## config.mk

```make
export PLATFORM = asap7
export DESIGN_NAME = irq_pend_arb
export DESIGN_NICKNAME = d
export VERILOG_FILES = /design/src/rtl/irq_pkg.sv /design/src/rtl/irq_prio_sel.sv /design/src/rtl/irq_pend_arb.sv
export SDC_FILE = /design/constraint.sdc
export NUM_CORES = 1
export LEC_CHECK = 0
export ABC_AREA = 1
export BUFFER_PORTS_ARGS = -buffer_cell BUFx2_ASAP7_75t_R
export CAP_MARGIN = 10
export CORE_UTILIZATION = 45
export CORNER = TC
export DETAILED_ROUTE_END_ITERATION = 8
export GPL_TIMING_DRIVEN = 0
export PLACE_DENSITY = 0.74
export SETUP_SLACK_MARGIN = 2.0
export SLEW_MARGIN = 10
export SYNTH_ARGS = -nofsm -noshare
export SYNTH_HDL_FRONTEND = slang
export SYNTH_HIERARCHICAL = 1
export SYNTH_MINIMUM_KEEP_SIZE = 0
export SYNTH_SLANG_ARGS = --single-unit
```

## constraint.sdc

```tcl
# times in ps, capacitances in fF
create_clock -name clk -period 260 [get_ports clk]
set_input_delay 13 -clock clk [delete_from_list [all_inputs] [get_ports clk]]
set_output_delay 13 -clock clk [all_outputs]
set_load 2 [all_outputs]
```

## src/rtl/irq_pkg.sv

```systemverilog
// Shared constants, FSM state and priority helper
// for the interrupt pending/arbitration stage.
package irq_pkg;

  localparam int N_IRQ = 8;
  localparam int IDX_W = 3;

  typedef enum logic {
    IDLE    = 1'b0,
    PRESENT = 1'b1
  } irq_state_e;

  // Highest-numbered set bit wins; all-zero input yields 0.
  function automatic logic [IDX_W-1:0] prio_sel(
    input logic [N_IRQ-1:0] v
  );
    logic [IDX_W-1:0] r;
    r = '0;
    for (int i = 0; i < N_IRQ; i++) begin
      if (v[i]) r = i[IDX_W-1:0];
    end
    return r;
  endfunction

endpackage

```

## src/rtl/irq_prio_sel.sv

```systemverilog
// Combinational MSB-first selector with an
// any-bit-set flag.
module irq_prio_sel
  import irq_pkg::*;
(
  input  logic [N_IRQ-1:0] vec,
  output logic [IDX_W-1:0] idx,
  output logic             any
);

  always_comb begin
    idx = prio_sel(vec);
    any = |vec;
  end

endmodule

```

## src/rtl/irq_pend_arb.sv

```systemverilog
// Edge-captured sticky pending bits with masked
// priority selection and a valid/ack presentation.
module irq_pend_arb #(
  parameter int N     = irq_pkg::N_IRQ,
  parameter int IDX_W = irq_pkg::IDX_W
) (
  input  logic             clk,
  input  logic             rst,
  input  logic [N-1:0]     req_in,
  input  logic [N-1:0]     mask_in,
  input  logic [N-1:0]     clr_in,
  input  logic             irq_ack,
  output logic             irq_valid,
  output logic [IDX_W-1:0] irq_idx,
  output logic [N-1:0]     pending_out,
  output logic [N-1:0]     overrun_out
);

  import irq_pkg::irq_state_e;
  import irq_pkg::IDLE;
  import irq_pkg::PRESENT;

  logic [N-1:0]     req_q;
  logic [N-1:0]     pend_q, pend_d;
  logic [N-1:0]     ovr_q, ovr_d;
  logic [N-1:0]     rise;
  logic [N-1:0]     elig;
  logic             valid_q, valid_d;
  logic [IDX_W-1:0] idx_q, idx_d;
  logic [IDX_W-1:0] sel;
  logic             sel_any;
  logic             ack_fire;
  irq_state_e       state_q, state_d;

  assign rise     = req_in & ~req_q;
  assign ack_fire = irq_ack & valid_q;
  assign elig     = pend_q & mask_in;

  irq_prio_sel u_sel (
    .vec (elig),
    .idx (sel),
    .any (sel_any)
  );

  // A new event always beats either kind of clear.
  always_comb begin
    pend_d = pend_q;
    ovr_d  = ovr_q;
    for (int i = 0; i < N; i++) begin
      if (rise[i]) begin
        pend_d[i] = 1'b1;
      end else if (clr_in[i] ||
                   (ack_fire &&
                    idx_q == i[IDX_W-1:0])) begin
        pend_d[i] = 1'b0;
      end
      if (rise[i] && pend_q[i]) begin
        ovr_d[i] = 1'b1;
      end else if (clr_in[i]) begin
        ovr_d[i] = 1'b0;
      end
    end
  end

  always_comb begin
    state_d = state_q;
    valid_d = valid_q;
    idx_d   = idx_q;
    unique case (state_q)
      IDLE: begin
        valid_d = 1'b0;
        if (sel_any) begin
          idx_d   = sel;
          valid_d = 1'b1;
          state_d = PRESENT;
        end
      end
      PRESENT: begin
        valid_d = 1'b1;
        if (ack_fire) begin
          valid_d = 1'b0;
          state_d = IDLE;
        end
      end
      default: begin
        valid_d = 1'b0;
        state_d = IDLE;
      end
    endcase
  end

  always_ff @(posedge clk) begin
    if (rst) begin
      req_q   <= '0;
      pend_q  <= '0;
      ovr_q   <= '0;
      valid_q <= 1'b0;
      idx_q   <= '0;
      state_q <= IDLE;
    end else begin
      req_q   <= req_in;
      pend_q  <= pend_d;
      ovr_q   <= ovr_d;
      valid_q <= valid_d;
      idx_q   <= idx_d;
      state_q <= state_d;
    end
  end

  assign irq_valid   = valid_q;
  assign irq_idx     = idx_q;
  assign pending_out = pend_q;
  assign overrun_out = ovr_q;

endmodule

```

==> results.toml, run 1 <==
[floorplan]
pin_count = 47
core-area_sq_um = 43.0
dieHeight_um = 8.68
initial_core_util_pct = 46.6
die_area_sq_um = 75.3
die_width_um = 8.68
num_rows = 24

[finish]
syn2layout_area_growth_pct = 42.8
finalNonFillerCells = 304
final_cell_mix = "BUFx2, DFFHQNx1, NOR2x1"
finalNetCount = 284
antenna_cells = 0
design_area_sq_um = 28.6
mostFrequentLayoutCell = "BUFx2"
layout-drive-gt1-share_pct = 53.9

[global_routing]
grt.total_usage_pct = 6.99
grt_overflow = 0
grt_max_degree = 17
grt_pass1_vias = 1605
grt_pass1_wl_um = 677

[clocking]
clkSlewWorstSetupHoldPaths_ps = 49
cts_inserted_buffers = 3
clock-root-buffer = "BUFx2"
cts_tree = "built"
cts.sinks = 28
clk_latency_ps = 53
clk_path_buf_depth = 2
ctsHtreeMaxLevel = 1

[timing]
fin_hold_ws_ps = 6.44
hold_violations = 0
fmax_ghz = 4.01
period_share_pct = 95.8
setup_violations = 0
grt_setup_unrepaired = "no"
min_period_ps = 249
worst_slew_pin_slew_ps = 66.9
maxSlewViolCount = 0
timing.slew.headroom_pct = 79.1
skew_ps = 6.22
tns_ps = 0

[logic_synthesis]
netlist_area_sq_um = 20.1
synth_seq_area_share_pct = 40.7
syn_area_per_cell_sq_um = 0.127
syn-num-nets = 185
synth_cell_types = 19
synth_cells = 158
yosysWarnings = 33
ys_ff_latch = 28

[critical_path]
cp_slowest_cell = "DFFHQNx1"
crit_fanout = 4
cp-start-kind = "flop"
reg2reg_slack_ps = 11
critPathKind = "flop to flop"
r2r_end = "state_q$_SDFF_PP0_"
critPathRequiredTime_ps = 299
cp.arrival_ps = 288
reg2reg_from = "pending_out[5]$_SDFFE_PP0P_"
ff2ff_path_depth = 8
crit_chain = "INVx1, AND2x2, NOR2x1, AND3x4, NAND2x2, INVx1, AO21x1, AOI21x1"
crit_family = "simple AND/OR/NAND/NOR gates"
critPathMaxStageDelay_ps = 72
cp_num_buf_inv = 2
crit_top_cell = "INVx1"
end_kind = "flop"

[pwr]
p_comb_share_pct = 29.8
p_per_area_mw_per_mm2 = 9790
irDropWorstVdd_mv = 2.53
seq_power_share_pct = 51.6
leakage_nw = 24.4
p_clk_share_pct = 18.6
p_int_w = 0.000191
power.switching_w = 0.0000893
switching_share_pct = 31.8

[placed_design]
io_buffers = 45
dpl.cell_count = 251
place_congestion = 0.508
dpl_cell_area_sq_um = 24.7
dp_hpwl_um = 303

[run_status]
outcome = "complete, no violations"

[detailed_routing]
drc = 0
drt.antenna.violating_nets = 0
vias = 1545
wl_um = 399
wl_per_cell_um = 1.31
viasPerCell = 5.08
drtIter0Drc = 22
dr.pass1.iters = 2

[run]
cap_violations = 0

[hold_path]
hold_start = "req_in[5]"
hold_class = "input port to flop"
min_to = "req_q[5]$_SDFF_PP0_"
whs_path_depth = 4
[final cells by class]
cell class	count	area (sq um)
Clock buffer	3	0.219
Buffer	2	0.292
Timing Repair Buffer	94	6.90
Tap cell	48	1.40
Inverter	29	1.53
Sequential cell	28	8.16
Fill cell	250	14.4
Multi-Input combinational cell	99	10.1
Clock inverter	1	0.0729
[cells in the mapped netlist, drive strengths merged]
master / number / area, sq um
AND2: 16 / 1.40
AND3: 4 / 0.467
AO21: 5 / 0.437
AOI21: 10 / 1.17
BUF: 2 / 0.292
DFFHQN: 28 / 8.16
INV: 29 / 1.53
NAND2: 15 / 1.43
NAND3: 2 / 0.583
NOR2: 25 / 2.19
NOR3: 1 / 0.160
OA21: 8 / 0.816
OAI21: 10 / 1.17
OR3: 3 / 0.262
[worst register-to-register path: cells and delay by family, from the launching register on]
kind	cells	stage delay, ps
buffers and inverters	2	36
DFF	1	72
AOI/OAI and AO/OA	2	40
and+or+nand+nor	4	87
[power by group through the flow]
stage / registers [W] / clock network [W] / logic [W]
after global routing: 0.000145 / 0.0000568 / 0.0000876
after floorplan: 0.000150 / 0 / 0.0000499
final: 0.000145 / 0.0000523 / 0.0000834
after detailed placement: 0.000151 / 0 / 0.0000701
after global placement: 0.000150 / 0 / 0.0000692
after CTS: 0.000145 / 0.0000539 / 0.0000822
[per-layer routing]
layer  GRT usage, %  wire length [um]  vias to the layer above  share of wire (%)
M2             13.6               151                      771                 38
M3             15.1               196                       72                 49
M7                0                 0                        -                  0
M1                -                 -                      679                  -
M5             2.66                16                        0                4.0
M4             2.49                35                       23                8.8
M6                0                 0                        0                  0
[kinds of logic after synthesis]
group | after synthesis | share of synthesized area (%)
compound gates | 33 | 17.9
simple gates | 66 | 32.3
buf+inv | 31 | 9.08
flops | 28 | 40.7
[flip-flops by register name (all words and copies together), names as in the netlist]
signal       cells
irq_idx          3
req_q            8
pending_out      8
state_q          1
overrun_out      8
[worst max-delay path by stage]
stage                                start  depth (start not counted)  slack (ps)                 endpoint
6_report       pending_out[5]$_SDFFE_PP0P_                          8          11       state_q$_SDFF_PP0_
5_1_grt        pending_out[5]$_SDFFE_PP0P_                          8           2       state_q$_SDFF_PP0_
4_1_cts        pending_out[5]$_SDFFE_PP0P_                          8          13       state_q$_SDFF_PP0_
3_5_place_dp   pending_out[6]$_SDFFE_PP0P_                          8          17  irq_idx[1]$_SDFFE_PP0P_
3_3_place_gp   pending_out[6]$_SDFFE_PP0P_                          8          22  irq_idx[2]$_SDFFE_PP0P_
2_1_floorplan  pending_out[5]$_SDFFE_PP0P_                          8          22       state_q$_SDFF_PP0_
[what timing repair did]
item,4_1_cts,5_1_grt
setup buffers,0,3
gates resized for setup,0,0
hold buffers,46,0
endpoints found under the setup margin,0,1
hold endpoints to repair,28,0
[through the flow]
step | worst slack [ps] | utilization, % | total power (W)
detailed placement | 16.8 | 57.5 | 0.000221
global placement | 21.5 | 57.5 | 0.000220
floorplan | 21.7 | - | 0.000200
global route | 2.32 | 66.6 | 0.000290
finish | 10.8 | 66.6 | 0.000280
CTS | 12.7 | 66.0 | 0.000281
(Power assumes the default switching activity.)
==> run 2, diff against run 1 <==
ABC_AREA = default   (was 1)
==> results.toml, run 2 <==
[pwr]
leakage_nw = 24.7
power.total_w = 0.000284
p_per_area_mw_per_mm2 = 10200
irDropWorstVdd_mv = 3.79

[placed_design]
place_congestion = 0.495
dp_hpwl_um = 295
dpl.cell_count = 229
io_buffers = 45

[timing]
skew_ps = 4.80
fin_ws_ps = -1.12
maxSlewViolCount = 0
grt_setup_unrepaired = "yes"
period_share_pct = 100
hold_violations = 0
fin_hold_ws_ps = 1.52
worst_slew_pin_slew_ps = 92.9
fmax_ghz = 3.83
min_period_ps = 261
timing.slew.headroom_pct = 71.0
setup_violations = 2

[clocking]
clk_latency_ps = 51
cts.sinks = 28
ctsHtreeMaxLevel = 1
clock-root-buffer = "BUFx2"
cts_resized = 0
clkSlewWorstSetupHoldPaths_ps = 46
cts_inserted_buffers = 3
cts_tree = "built"
clk_path_buf_depth = 2

[logic_synthesis]
synthXorXnorAreaFrac_pct = 0
synthSimpleGateAreaFrac_pct = 26.3
yosys-top-cells-count = "DFFHQNx1, AND2x2, INVx1"
ys_ff_latch = 28
syn_area_per_cell_sq_um = 0.138
synth_seq_area_share_pct = 42.7
synth_flop_cell = "DFFHQNx1"
yosysMostFrequentCell = "DFFHQNx1"
post-synth-top-area-cell = "DFFHQNx1"
yosysWarnings = 33
synth_top_area_share_pct = 42.7
synthArstFlopShare_pct = 0
synth_compound_area_share_pct = 21.8
synth_cells = 138
synthTopCellsByArea = "DFFHQNx1, AND2x2, AOI211x1"
synth_cell_types = 25
netlist_area_sq_um = 19.1
synthAdderAreaFrac_pct = 0
syn-num-nets = 165
synth_comb_area_leader = "simple AND/OR/NAND/NOR gates"

[global_routing]
grt.total_usage_pct = 7.62
grt_max_degree = 15
grt_pass1_wl_um = 682
grt_overflow = 0
grt_pass1_vias = 1698

[floorplan]
pin_count = 47
num_rows = 23
die_area_sq_um = 72.5
dieHeight_um = 8.51
core-area_sq_um = 40.2
initial_core_util_pct = 47.5
die_width_um = 8.51

[finish]
fill_cells = 219
finalNonFillerCells = 282
syn2layout_area_growth_pct = 46.0
ff_latch_area_sq_um = 8.16
mostFrequentLayoutCell = "BUFx2"
finalNetCount = 265
multi_input_area_sq_um = 9.37
layout-drive-gt1-share_pct = 64.8
antenna_cells = 0
final_cell_mix = "BUFx2, DFFHQNx1, AND2x2"

[detailed_routing]
viasPerCell = 5.52
drtIter0Drc = 29
wl_per_cell_um = 1.43
wl_um = 404
drc = 0
dr.pass1.iters = 2
drt.antenna.violating_nets = 0
vias = 1556

[run_status]
outcome = "finished with violations"
violations = "negative setup slack"

[critical_path]
end_kind = "flop"
crit_chain = "INVx2, AND2x4, OR4x1, OR5x1, NAND2x2, NAND2x1, OA211x2"
cp_num_buf_inv = 1
cp-start-kind = "flop"
critPathRequiredTime_ps = 315
crit_family = "simple AND/OR/NAND/NOR gates"
cp_slowest_cell = "DFFHQNx1"
critPathMaxStageDelay_ps = 67
critPathKind = "flop to flop"
crit_fanout = 7
cp.arrival_ps = 316

[run]
cap_violations = 0

[hold_path]
hold_class = "input port to flop"
==> run 2: worst paths after layout <==
kind / from / end / slack [ps] / cells after the start
worst max-delay path: pending_out[7]$_SDFFE_PP0P_ / irq_idx[1]$_SDFFE_PP0P_ / -1 / 7
worst min-delay path: irq_ack / state_q$_SDFF_PP0_ / 2 / 4
worst max register to register: pending_out[7]$_SDFFE_PP0P_ / irq_idx[1]$_SDFFE_PP0P_ / -1 / 7
worst min register to register: overrun_out[4]$_SDFFE_PP0P_ / overrun_out[4]$_SDFFE_PP0P_ / 68 / 2
==> run 2: layout make-up <==
type | instances | share of cell area (%)
timing repair buffer | 95 | 25.1
sequential | 28 | 29.3
clock buffer | 3 | 0.784
tap | 46 | 4.81
buffer | 3 | 1.78
multi-input combinational | 84 | 33.6
inverter | 23 | 4.65
==> run 2: kinds of logic (layout without fill, tap and decap cells) <==
family          count (synthesis)  in the layout
compound gates                 31             31
simple gates                   53             53
flops                          28             28
buf+inv                        26            124
==> run 2: where the power goes <==
part | internal (W) | switching, W
sequential | 0.000136 | 0.00000966
clock | 0.0000122 | 0.0000370
combinational | 0.0000491 | 0.0000394
==> run 2: repair_timing <==
item | CTS | global route
hold buffers | 45 | 0
pin swaps | 2 | 0
setup endpoints to repair | 4 | 4
hold endpoints to repair | 25 | 0
cloned | 0 | 0
setup buffers | 5 | 0
==> run 2: routing by layer <==
layer	GRT usage (%)	wire length [um]	vias to the layer above
M7	0	0	-
M6	0	0	0
M5	3.56	32	0
M3	17.2	205	83
M2	13.7	129	790
M4	2.38	35	33
M1	-	-	650
==> run 2: metrics by stage <==
step	cell area, sq um	utilization (%)	TNS (ps)	worst slack (ps)
finish	27.9	69.3	-1.15	-1.12
CTS	27.9	69.3	0	0.729
detailed placement	24.0	59.5	-10.9	-4.55
global placement	24.0	59.5	-10.3	-4.15
floorplan	19.3	-	0	1.15
global route	27.9	69.3	-22.4	-8.66
==> run 2: worst min-delay path: cells and delay by family <==
kind,cells,cell delay (ps)
compound gates,1,21
simple gates,1,8
buf+inv,2,32
==> run 3, diff against run 2 <==
--- a/constraint.sdc
+++ b/constraint.sdc
@@ -4,2 +4,2 @@
 set_output_delay 13 -clock clk [all_outputs]
-set_load 2 [all_outputs]
+set_load 10 [all_outputs]
==> results.toml, run 3 (synthesis gave the netlist of run 2 again) <==
[global_routing]
grt_pass1_vias = 1630
grt_overflow = 0
grt_max_degree = 16
grt_pass1_wl_um = 667
grt.total_usage_pct = 7.61

[critical_path]
critPathRequiredTime_ps = 314
end_kind = "flop"
cp-startpoint = "pending_out[7]$_SDFFE_PP0P_"
critPathKind = "flop to flop"
r2r_end = "irq_idx[2]$_SDFFE_PP0P_"
worstSetupEndpoint = "irq_idx[2]$_SDFFE_PP0P_"
crit_fanout = 7
cp.arrival_ps = 318
reg2reg_from = "pending_out[7]$_SDFFE_PP0P_"
reg2reg_slack_ps = -4
ff2ff_path_depth = 7
cp-start-kind = "flop"

[floorplan]
core-area_sq_um = 40.2
dieHeight_um = 8.51
die_width_um = 8.51
num_rows = 23
die_area_sq_um = 72.5
pin_count = 47
initial_core_util_pct = 47.5

[clocking]
ctsHtreeMaxLevel = 1
cts_resized = 0
cts_tree = "built"
clock-root-buffer = "BUFx2"
cts.sinks = 28
clk_latency_ps = 52
clk_path_buf_depth = 2
cts_inserted_buffers = 3
clkSlewWorstSetupHoldPaths_ps = 47

[detailed_routing]
wl_um = 420
drt.antenna.violating_nets = 0
vias = 1575
drtIter0Drc = 9
viasPerCell = 5.47
drc = 0
wl_per_cell_um = 1.46
dr.pass1.iters = 2

[pwr]
irDropWorstVdd_mv = 3.74
p_per_area_mw_per_mm2 = 11100
leakage_nw = 25.7

[timing]
period_share_pct = 101
hold_violations = 0
fin_ws_ps = -3.86
worst_slew_pin_slew_ps = 91.1
maxSlewViolCount = 0
setup_violations = 3
timing.slew.headroom_pct = 71.5
grt_setup_unrepaired = "yes"
skew_ps = 4.96
fin_hold_ws_ps = 0.856
min_period_ps = 264
fmax_ghz = 3.79

[finish]
antenna_cells = 0
mostFrequentLayoutCell = "BUFx2"
finalNetCount = 270
design_area_sq_um = 28.5
final_cell_mix = "BUFx2, DFFHQNx1, AND2x2"
layout-drive-gt1-share_pct = 65.7
syn2layout_area_growth_pct = 49.5
fill_cells = 200

[placed_design]
dp_hpwl_um = 306
dpl_cell_area_sq_um = 24.1
io_buffers = 45
place_congestion = 0.493
dp_slack_ps = -6.11

[run_status]
outcome = "finished with violations"
violations = "negative setup slack"

[hold_path]
hold_class = "input port to flop"

[run]
cap_violations = 0
[run 3: worst min-delay path by stage]
stage,from,endpoint,slack (ps),depth (start not counted)
floorplan,req_in[0],req_q[0]$_SDFF_PP0_,20,1
global placement,rst,pending_out[3]$_SDFFE_PP0P_,33,2
detailed placement,rst,pending_out[6]$_SDFFE_PP0P_,34,2
CTS,irq_ack,state_q$_SDFF_PP0_,0.2,4
global route,irq_ack,state_q$_SDFF_PP0_,1,4
finish,irq_ack,state_q$_SDFF_PP0_,0.9,4
[run 3: critical path: stages, from the launching register on]
cell and delay [ps]:
DFFHQNx1 71, INVx3 11, AND2x4 19, OR4x1 40, OR5x1 48, NAND2x2 26, NAND2x1 13, OA211x2 36
[run 3: where the power goes]
group / switching (W) / total, W / internal [W]
combinational: 0.0000611 / 0.000113 / 0.0000516
clock: 0.0000380 / 0.0000570 / 0.0000190
sequential: 0.00000992 / 0.000146 / 0.000136
[run 3: through the flow]
| step | total power (W) | util [%] | setup TNS, ps | std cells |
|---|---|---|---|---|
| floorplan | 0.000226 | - | -56.9 | 138 |
| global placement | 0.000247 | 59.8 | -7.86 | 229 |
| detailed placement | 0.000248 | 59.8 | -14.3 | 229 |
| CTS | 0.000315 | 70.3 | -4.03 | 285 |
| global route | 0.000324 | 70.9 | -21.4 | 288 |
| finish | 0.000316 | 70.9 | -9.58 | 288 |
[run 3: cell type report]
cell class	instances	area [sq um]	share of cell area, %
multi-input cells	84	9.43	33.0
flip-flops and latches	28	8.16	28.6
repair buffers	100	7.42	26.0
inverters	23	1.36	4.75
well taps	46	1.34	4.70
plain buffers	3	0.496	1.74
clock buffers	4	0.335	1.17
[run 3: timing repair]
| action | in CTS | in global routing |
|---|---|---|
| setup endpoints to repair | 4 | 4 |
| hold buffers | 46 | 0 |
| hold endpoints to repair | 25 | 0 |
| pin swaps | 2 | 1 |
| setup buffers | 6 | 3 |
[run 3: layer usage]
layer,vias up,GRT usage [%],routed length [um]
M1,661,-,-
M5,0,3.50,31
M7,-,0,0
M3,80,17.2,214
M6,0,0,0
M4,29,3.57,34
M2,805,12.6,140
